<file path="src/rtl/oled_pkg.sv">
// oled_seq shared definitions: entry opcodes, pin-action codes,
// FSM state codes and ROM entry helpers.
package oled_pkg;

    typedef enum logic [1:0] {
        OP_SPI = 2'b00,
        OP_PIN = 2'b01,
        OP_DLY = 2'b10,
        OP_END = 2'b11
    } op_t;

    typedef struct packed {
        op_t        op;
        logic [7:0] arg;
    } entry_t;

    localparam logic [2:0] PIN_VDD_ON  = 3'd0;
    localparam logic [2:0] PIN_VDD_OFF = 3'd1;
    localparam logic [2:0] PIN_RST_ASR = 3'd2;
    localparam logic [2:0] PIN_RST_REL = 3'd3;
    localparam logic [2:0] PIN_VBAT_ON = 3'd4;
    localparam logic [2:0] PIN_VBAT_OFF = 3'd5;

    typedef logic [2:0] state_t;

    localparam state_t S_IDLE   = 3'd0;
    localparam state_t S_FETCH  = 3'd1;
    localparam state_t S_DECODE = 3'd2;
    localparam state_t S_SPI    = 3'd3;
    localparam state_t S_PIN    = 3'd4;
    localparam state_t S_DLY    = 3'd5;
    localparam state_t S_NEXT   = 3'd6;
    localparam state_t S_DONE   = 3'd7;

    function automatic logic [9:0] e_spi(input logic [7:0] b);
        return {OP_SPI, b};
    endfunction

    function automatic logic [9:0] e_pin(input logic [2:0] c);
        return {OP_PIN, 5'd0, c};
    endfunction

    function automatic logic [9:0] e_dly(input logic [7:0] ms);
        return {OP_DLY, ms};
    endfunction

    function automatic logic [9:0] e_end();
        return {OP_END, 8'd0};
    endfunction

endpackage

</file>
<file path="src/rtl/oled_seq_if.sv">
// Control handshake between top-level control and the sequencer.
// master = controller side, slave = oled_seq.
interface oled_seq_if;
    import oled_pkg::*;

    logic start_up;
    logic start_down;
    logic busy;
    logic fin;
    logic err;

    modport master (
        output start_up, start_down,
        input  busy, fin, err
    );

    modport slave (
        input  start_up, start_down,
        output busy, fin, err
    );

endinterface

</file>
<file path="src/rtl/oled_spi_tx.sv">
// SPI mode-3 byte shifter, MSB first; sclk idles high.
// done pulses combinationally in the final cycle of the byte.
module oled_spi_tx
    import oled_pkg::*;
#(
    parameter int SPI_DIV = 4
) (
    input  logic       clk,
    input  logic       rst,
    input  logic       en,
    input  logic [7:0] data,
    output logic       sclk,
    output logic       sdo,
    output logic       done
);

    localparam int DW = (SPI_DIV > 1) ? $clog2(SPI_DIV) : 1;

    logic          active;
    logic [DW-1:0] div;
    logic [3:0]    half;
    logic [7:0]    sh;
    logic          last_div;

    assign last_div = (div == DW'(SPI_DIV - 1));
    assign done     = active && last_div && (half == 4'd15);

    // Even halves hold sclk low (sdo changes on their leading edge),
    // odd halves hold sclk high; half 15 ends the byte with sclk high.
    always_ff @(posedge clk or posedge rst) begin
        if (rst) begin
            active <= 1'b0;
            div    <= '0;
            half   <= '0;
            sh     <= '0;
            sclk   <= 1'b1;
            sdo    <= 1'b0;
        end else if (en) begin
            active <= 1'b1;
            div    <= '0;
            half   <= '0;
            sclk   <= 1'b0;
            sdo    <= data[7];
            sh     <= {data[6:0], 1'b0};
        end else if (active) begin
            if (!last_div) begin
                div <= div + DW'(1);
            end else begin
                div <= '0;
                if (half == 4'd15) begin
                    active <= 1'b0;
                end else begin
                    half <= half + 4'd1;
                    if (half[0]) begin
                        sclk <= 1'b0;
                        sdo  <= sh[7];
                        sh   <= {sh[6:0], 1'b0};
                    end else begin
                        sclk <= 1'b1;
                    end
                end
            end
        end
    end

endmodule

</file>
<file path="src/rtl/oled_seq.sv">
// Table-driven OLED power-up/power-down sequencer: replays ROM
// entries (SPI byte, pin action, ms delay, END) to the panel pins.
module oled_seq
    import oled_pkg::*;
#(
    parameter int CLK_PER_MS = 100_000,
    parameter int SPI_DIV    = 4,
    parameter int SEQ_DEPTH  = 32,
    parameter int DOWN_BASE  = 24,
    parameter bit ROM_OVR_EN = 1'b0,
    parameter logic [SEQ_DEPTH*10-1:0] ROM_OVR = '0
) (
    input  logic       clk,
    input  logic       rst,
    oled_seq_if.slave  ctl,
    output logic       dc,
    output logic       res,
    output logic       vbat,
    output logic       vdd,
    output logic       sclk,
    output logic       sdo
);

    localparam int AW     = $clog2(SEQ_DEPTH);
    localparam int CW     = $clog2(255 * CLK_PER_MS + 1);
    localparam int UP_LEN = 20;
    localparam int DN_LEN = 5;
    localparam int UW     = $clog2(UP_LEN);
    localparam int NW     = $clog2(DN_LEN);

    localparam logic [9:0] UP_LIST [UP_LEN] = '{
        e_pin(PIN_VDD_ON), e_dly(8'd1), e_spi(8'hAE),
        e_pin(PIN_RST_ASR), e_dly(8'd1), e_pin(PIN_RST_REL),
        e_spi(8'h8D), e_spi(8'h14), e_spi(8'hD9), e_spi(8'hF1),
        e_pin(PIN_VBAT_ON), e_dly(8'd100),
        e_spi(8'h81), e_spi(8'h0F), e_spi(8'hA1), e_spi(8'hC8),
        e_spi(8'hDA), e_spi(8'h20), e_spi(8'hAF), e_end()
    };

    localparam logic [9:0] DN_LIST [DN_LEN] = '{
        e_spi(8'hAE), e_pin(PIN_VBAT_OFF), e_dly(8'd100),
        e_pin(PIN_VDD_OFF), e_end()
    };

    function automatic logic [SEQ_DEPTH*10-1:0] build_rom();
        logic [SEQ_DEPTH*10-1:0] r;
        for (int i = 0; i < SEQ_DEPTH; i++) r[i*10 +: 10] = e_end();
        for (int j = 0; j < UP_LEN; j++) r[j*10 +: 10] = UP_LIST[UW'(j)];
        for (int j = 0; j < DN_LEN; j++)
            r[(DOWN_BASE+j)*10 +: 10] = DN_LIST[NW'(j)];
        return r;
    endfunction

    localparam logic [SEQ_DEPTH*10-1:0] ROM_BITS =
        ROM_OVR_EN ? ROM_OVR : build_rom();

    state_t        state;
    logic [AW-1:0] ptr;
    entry_t        ent;
    logic [CW-1:0] cnt;
    logic          spi_en;
    logic          spi_done;

    // SPI launch coincides with the edge leaving DECODE so the SPI
    // state lasts exactly one byte time.
    assign spi_en = (state == S_DECODE) && (ent.op == OP_SPI);

    oled_spi_tx #(.SPI_DIV(SPI_DIV)) u_spi (
        .clk  (clk),
        .rst  (rst),
        .en   (spi_en),
        .data (ent.arg),
        .sclk (sclk),
        .sdo  (sdo),
        .done (spi_done)
    );

    // Sequencer FSM: fetch/decode/execute one ROM entry at a time.
    always_ff @(posedge clk or posedge rst) begin
        if (rst) begin
            state      <= S_IDLE;
            ptr        <= '0;
            ent        <= '0;
            cnt        <= '0;
            ctl.busy   <= 1'b0;
            ctl.fin    <= 1'b0;
            ctl.err    <= 1'b0;
            dc         <= 1'b0;
            res        <= 1'b1;
            vbat       <= 1'b1;
            vdd        <= 1'b1;
        end else begin
            unique case (state)
                S_IDLE, S_DONE: begin
                    if (ctl.start_up || ctl.start_down) begin
                        ptr      <= ctl.start_down ? AW'(DOWN_BASE) : '0;
                        ctl.fin  <= 1'b0;
                        ctl.busy <= 1'b1;
                        state    <= S_FETCH;
                    end
                end
                S_FETCH: begin
                    ent   <= entry_t'(ROM_BITS[int'(ptr)*10 +: 10]);
                    state <= S_DECODE;
                end
                S_DECODE: begin
                    unique case (ent.op)
                        OP_SPI: begin
                            dc    <= 1'b0;
                            state <= S_SPI;
                        end
                        OP_PIN: state <= S_PIN;
                        OP_DLY: begin
                            if (ent.arg == 8'd0) begin
                                state <= S_NEXT;
                            end else begin
                                cnt   <= CW'(ent.arg) * CW'(CLK_PER_MS)
                                         - CW'(1);
                                state <= S_DLY;
                            end
                        end
                        OP_END: begin
                            ctl.busy <= 1'b0;
                            ctl.fin  <= 1'b1;
                            state    <= S_DONE;
                        end
                    endcase
                end
                S_SPI: begin
                    if (spi_done) state <= S_NEXT;
                end
                S_PIN: begin
                    case (ent.arg[2:0])
                        PIN_VDD_ON:   vdd  <= 1'b0;
                        PIN_VDD_OFF:  vdd  <= 1'b1;
                        PIN_RST_ASR:  res  <= 1'b0;
                        PIN_RST_REL:  res  <= 1'b1;
                        PIN_VBAT_ON:  vbat <= 1'b0;
                        PIN_VBAT_OFF: vbat <= 1'b1;
                        default: ;
                    endcase
                    state <= S_NEXT;
                end
                S_DLY: begin
                    if (cnt == '0) state <= S_NEXT;
                    else cnt <= cnt - CW'(1);
                end
                S_NEXT: begin
                    if (ptr == AW'(SEQ_DEPTH - 1)) begin
                        ctl.err  <= 1'b1;
                        ctl.busy <= 1'b0;
                        ctl.fin  <= 1'b1;
                        state    <= S_DONE;
                    end else begin
                        ptr   <= ptr + AW'(1);
                        state <= S_FETCH;
                    end
                end
                default: state <= S_IDLE;
            endcase
        end
    end

endmodule

</file>
<file path="src/flat_wrapper.sv">
// flat-port wrapper written by rule: the top's interface ports become plain ports
module oled_seq_flat import oled_pkg::*;
#(
    parameter int CLK_PER_MS = 100_000,
    parameter int SPI_DIV    = 4,
    parameter int SEQ_DEPTH  = 32,
    parameter int DOWN_BASE  = 24,
    parameter bit ROM_OVR_EN = 1'b0,
    parameter logic [SEQ_DEPTH*10-1:0] ROM_OVR = '0
)
  (clk, rst, dc, res, vbat, vdd, sclk, sdo, ctl_start_up, ctl_start_down, ctl_busy, ctl_fin, ctl_err);
  oled_seq_if ctl_i ();
  input  logic clk;
  input  logic rst;
  output logic dc;
  output logic res;
  output logic vbat;
  output logic vdd;
  output logic sclk;
  output logic sdo;
  input wire logic [$bits(ctl_i.start_up)-1:0] ctl_start_up;
  input wire logic [$bits(ctl_i.start_down)-1:0] ctl_start_down;
  output wire logic [$bits(ctl_i.busy)-1:0] ctl_busy;
  output wire logic [$bits(ctl_i.fin)-1:0] ctl_fin;
  output wire logic [$bits(ctl_i.err)-1:0] ctl_err;
  assign ctl_i.start_up = ctl_start_up;
  assign ctl_i.start_down = ctl_start_down;
  assign ctl_busy = ctl_i.busy;
  assign ctl_fin = ctl_i.fin;
  assign ctl_err = ctl_i.err;
  oled_seq #(.CLK_PER_MS(CLK_PER_MS), .SPI_DIV(SPI_DIV), .SEQ_DEPTH(SEQ_DEPTH), .DOWN_BASE(DOWN_BASE), .ROM_OVR_EN(ROM_OVR_EN), .ROM_OVR(ROM_OVR)) u_core (.clk(clk), .rst(rst), .ctl(ctl_i), .dc(dc), .res(res), .vbat(vbat), .vdd(vdd), .sclk(sclk), .sdo(sdo));
endmodule
</file>
<file path="config.mk">
export PLATFORM = asap7
export DESIGN_NAME = oled_seq_flat
export DESIGN_NICKNAME = d
export VERILOG_FILES = /design/src/rtl/oled_pkg.sv /design/src/rtl/oled_seq_if.sv /design/src/rtl/oled_spi_tx.sv /design/src/rtl/oled_seq.sv /design/src/flat_wrapper.sv
export SDC_FILE = /design/constraint.sdc
export NUM_CORES = 1
export LEC_CHECK = 0
export CAP_MARGIN = 20
export CORE_UTILIZATION = 45
export CORNER = TC
export DETAILED_ROUTE_END_ITERATION = 12
export DONT_BUFFER_PORTS = 1
export GPL_TIMING_DRIVEN = 0
export SLEW_MARGIN = 20
export SYNTH_ARGS = -nofsm -noshare
export SYNTH_HDL_FRONTEND = slang
export SYNTH_HIERARCHICAL = 1
export SYNTH_MINIMUM_KEEP_SIZE = 0
export SYNTH_SLANG_ARGS = --single-unit
</file>
<file path="constraint.sdc">
# times in ps, capacitances in fF
create_clock -name clk -period 650 [get_ports clk]
set_input_delay 0 -clock clk [delete_from_list [all_inputs] [get_ports clk]]
set_output_delay 0 -clock clk [all_outputs]
set_load 10 [all_outputs]
</file>
==> results.md <==
- Final Hold Fails: 0
- M2 wire length: 864 um
- Mean Syn Cell Area: 0.129 um^2
- Asr flop ratio synth: 100%
- Antenna Violating Nets Remaining: 0
- Tot Pwr: 0.173 mW
- Critical path class: reg2reg
- Distinct cells, synth: 47
- Pre-Repair DR Iteration Count: 4
- Largest net degree at the start of global routing: 25
- Worst setup EP type: register
- Crit path DAT: 674 ps
- FF-to-FF path depth: 17
- Total core area: 214 um^2
- Die width: 16.7 um
- GRT Util Overall: 9.13%
- DR vias: 7413
- Skew-Pair Late Insertion Delay: 66 ps
- Minimum clock period: 627 ps
- Peak supply drop: 846 uV
- Critical Path RT: 697 ps
- Hold path depth: 5
- Post-Syn Area: 97.5 um^2
- Fin area: 108 um^2
- Final setup vio count: 0
- Final Max Slew Viols: 0
- Share of cells above drive strength 1: 33.8%
- Cts bufs inserted: 9
- Worst Hold Class: in2reg
- Hold endpoint: u_core/state[1]
- Final WS setup: 23.3 ps
- Outcome: finished clean
- Final WL: 2.10 mm
- Ant. Diodes: 0
- Clock Skew: 5.06 ps
- Critical path, cell by cell: BUFx3 -> INVx2 -> FAx1 -> BUFx3 -> XNOR2x2 -> XNOR2x2 -> FAx1 -> INVx1 -> FAx1 -> XOR2x2 -> XNOR2x2 -> NAND2x2 -> NAND2x2 -> NAND2x2 -> BUFx6f -> BUFx6f -> OA22x2
- Dominant cell type by area after synthesis: DFFASRHQNx1
- RSZ-0062 raised after global routing: false
- Cell Count, Final, Fillers Out: 971
- H-tree depth: 3
- Slew @ Worst Pin: 172 ps
- Chip height: 16.7 um
- Setup crit start: u_core/ent[0]
- Reg2reg end: u_core/cnt[2]
- Rel. slew slack: 46.3%
- Setup crit start kind: register
- Leakage: 108 nW
- Top post-synthesis cells by area: DFFASRHQNx1 25%, AO21x1 6.0%, XNOR2x2 5.6%
- Initial Util: 45.5%
- Max incr delay on CP: 75 ps
- M3 layer wire length in the routed design: 1.06 mm
- Via density: 7.63
- Setup TNS: 0 ps
- TritonCTS clock tree: done
- FP Rows: 54
- Clock buffer depth: 2
- CP max stage cell: DFFASRHQNx1
- PwrDens: 1600 nW/um^2
- Gp weighted congestion: 0.573
- Area growth syn-to-layout: 10.8%
- Register bit total from synthesis: 65
- Seq/Total Area, Yosys: 25.3%
- DR WL/cell: 2.16 um
- Final critical-path share of the clock period: 96.4%
- Largest fanout on the critical path: 10
- Synth warn: 34
- CP top delay family: buffers and inverters
- First-pass GRT wire length: 3.36 mm
- Residual DRC: 0
- Ports: 13
- Dpl cells: 931
- Worst path bufs/invs: 6
- CTS root buf: BUFx4
- Drt first-iter violations: 221
- Highest clock rate: 1600 MHz
- R2R setup slack: 23 ps
- Top-area cell type share of the netlist area: 25.3%
- Worst r2r src: u_core/ent[0]
- Layout net count: 873
- Cells after Synth: 758
- CTS sink cnt: 65
- Reg clk slew, reported paths: 26 ps
- Final hold slack: 8.14 ps
- Vias in the first global route: 6600
- WL M4: 145 um
- Max-Cap Viols: 0
- Ys flop type: DFFASRHQNx1
- Post-detail-place hpwl: 1.59 mm
- Post-layout utilization of the core: 50.4%
- Setup WS pre-CTS: -67.5 ps
- Area of the die: 280 um^2
- Grt total ovfl: 0
- Worst hold path startpoint: ctl_start_up
- Placed cell areas: 104 um^2
- I/O Buffers: 0
==> cells in the mapped netlist, types with 2 or more instances <==
| cell type | instances |
|---|---|
| INVx1 | 79 |
| AO21x1 | 67 |
| DFFASRHQNx1 | 65 |
| NAND2x1 | 51 |
| AND3x1 | 41 |
| OA21x2 | 40 |
| BUFx2 | 38 |
| OR3x1 | 37 |
| XNOR2x2 | 34 |
| AND2x2 | 33 |
| AOI21x1 | 27 |
| NOR2x1 | 22 |
| OAI21x1 | 20 |
| AO31x2 | 17 |
| OA211x2 | 17 |
| OR2x2 | 14 |
| OR4x1 | 14 |
| XOR2x2 | 13 |
| AND4x1 | 12 |
| AO32x1 | 12 |
| FAx1 | 11 |
| AO211x2 | 8 |
| AO221x1 | 8 |
| AOI211x1 | 7 |
| MAJx2 | 7 |
| OAI22x1 | 7 |
| AO22x1 | 6 |
| AOI22x1 | 6 |
| BUFx6f | 6 |
| AND5x1 | 5 |
| OR5x1 | 5 |
| OA31x2 | 4 |
| BUFx3 | 3 |
| NAND3x1 | 3 |
| OA22x2 | 3 |
| AND4x2 | 2 |
| NOR3x1 | 2 |
| TIEHIx1 | 2 |
| XNOR2x1 | 2 |
==> worst max-delay path by stage <==
stage	to	slack [ps]	cells after the start
2_1_floorplan	u_core/cnt[11]	4	17
3_3_place_gp	u_core/cnt[11]	-64	17
3_5_place_dp	u_core/cnt[16]	-67	17
4_1_cts	u_core/cnt[2]	5	16
5_1_grt	u_core/cnt[2]	0.3	16
6_report	u_core/cnt[2]	23	17
==> cell type report <==
| type | count | area, um^2 |
|---|---|---|
| Buffer | 46 | 3.94 |
| Clock buffer | 12 | 1.50 |
| Clock inverter | 4 | 0.394 |
| Fill cell | 1143 | 106 |
| Inverter | 80 | 3.56 |
| Multi-Input combinational cell | 562 | 65.3 |
| Sequential cell | 65 | 24.6 |
| Tap cell | 108 | 3.15 |
| Tie cell | 66 | 2.89 |
| Timing Repair Buffer | 28 | 2.67 |
==> power breakdown <==
part           internal [mW]  switching (mW)
logic                0.00225         0.00696
clock network         0.0464          0.0489
registers             0.0682       0.0000899
==> state kept, by name, indices dropped and copies added, names as in the netlist <==
register             count
u_core/u_spi/active      1
u_core/ptr               5
u_core/vdd               1
u_core/u_spi/sdo         1
u_core/cnt              25
u_core/u_spi/sclk        1
u_core/ent              10
u_core/res               1
u_core/ctl.fin           1
u_core/u_spi/div         2
u_core/state             3
u_core/u_spi/half        4
u_core/ctl.busy          1
u_core/vbat              1
u_core/ctl.err           1
u_core/u_spi/sh          7
==> logic make-up (layout without fill, tap and decap cells) <==
family	count (synthesis)	after routing	synth area share, %
AO/OA/AOI/OAI	251	251	32.2
AND/OR/NAND/NOR	244	244	23.3
buffers and inverters	128	170	7.73
flip-flops	65	65	25.3
XOR/XNOR	49	49	8.09
adder cells (fa/ha/maj)	18	18	3.25
other	3	66	0.135
==> repair_timing <==
item	CTS	global route
gates resized for setup	3	2
pin swaps	2	1
hold buffers	13	0
endpoints found under the setup margin	27	24
hold endpoints to repair	71	0
setup buffers	9	4
==> worst min-delay path: stages <==
cell,delay [ps]
BUFx2,15
OR3x1,30
BUFx2,23
NAND2x1,13
AOI21x1,10
==> placed cells by master (no fill, tap or decap), types with 7 or more instances in the layout <==
cell         netlist  final
TIEHIx1            2     65
OR2x2             14     14
NOR2x1            22     22
OAI22x1            7      7
OA21x2            40     40
AOI211x1           7      7
BUFx2             38     47
AND2x2            33     33
AO21x1            67     67
NAND2x1           51     49
AOI21x1           27     27
FAx1              11     11
AO32x1            12     12
OA211x2           17     17
BUFx4              0      9
MAJx2              7      7
DFFASRHQNx1       65     65
OR3x1             37     37
XNOR2x2           34     34
AND4x1            12     12
AND3x1            41     41
OAI21x1           20     20
OR4x1             14     14
XOR2x2            13     13
AO211x2            8      8
AO221x1            8      8
AO31x2            17     17
INVx1             79     76
BUFx3              3     17
==> per-layer routing <==
metal  GRT usage (%)  up-vias  share of wire, %
M1                 -     2807                 -
M2              22.5     4211                41
M3              18.7      364                51
M4              1.69       31               6.9
M5              1.37        0               1.2
M6                 0        0                 0
M7                 0        -                 0
Note: power is estimated with default switching activity, not from simulation.
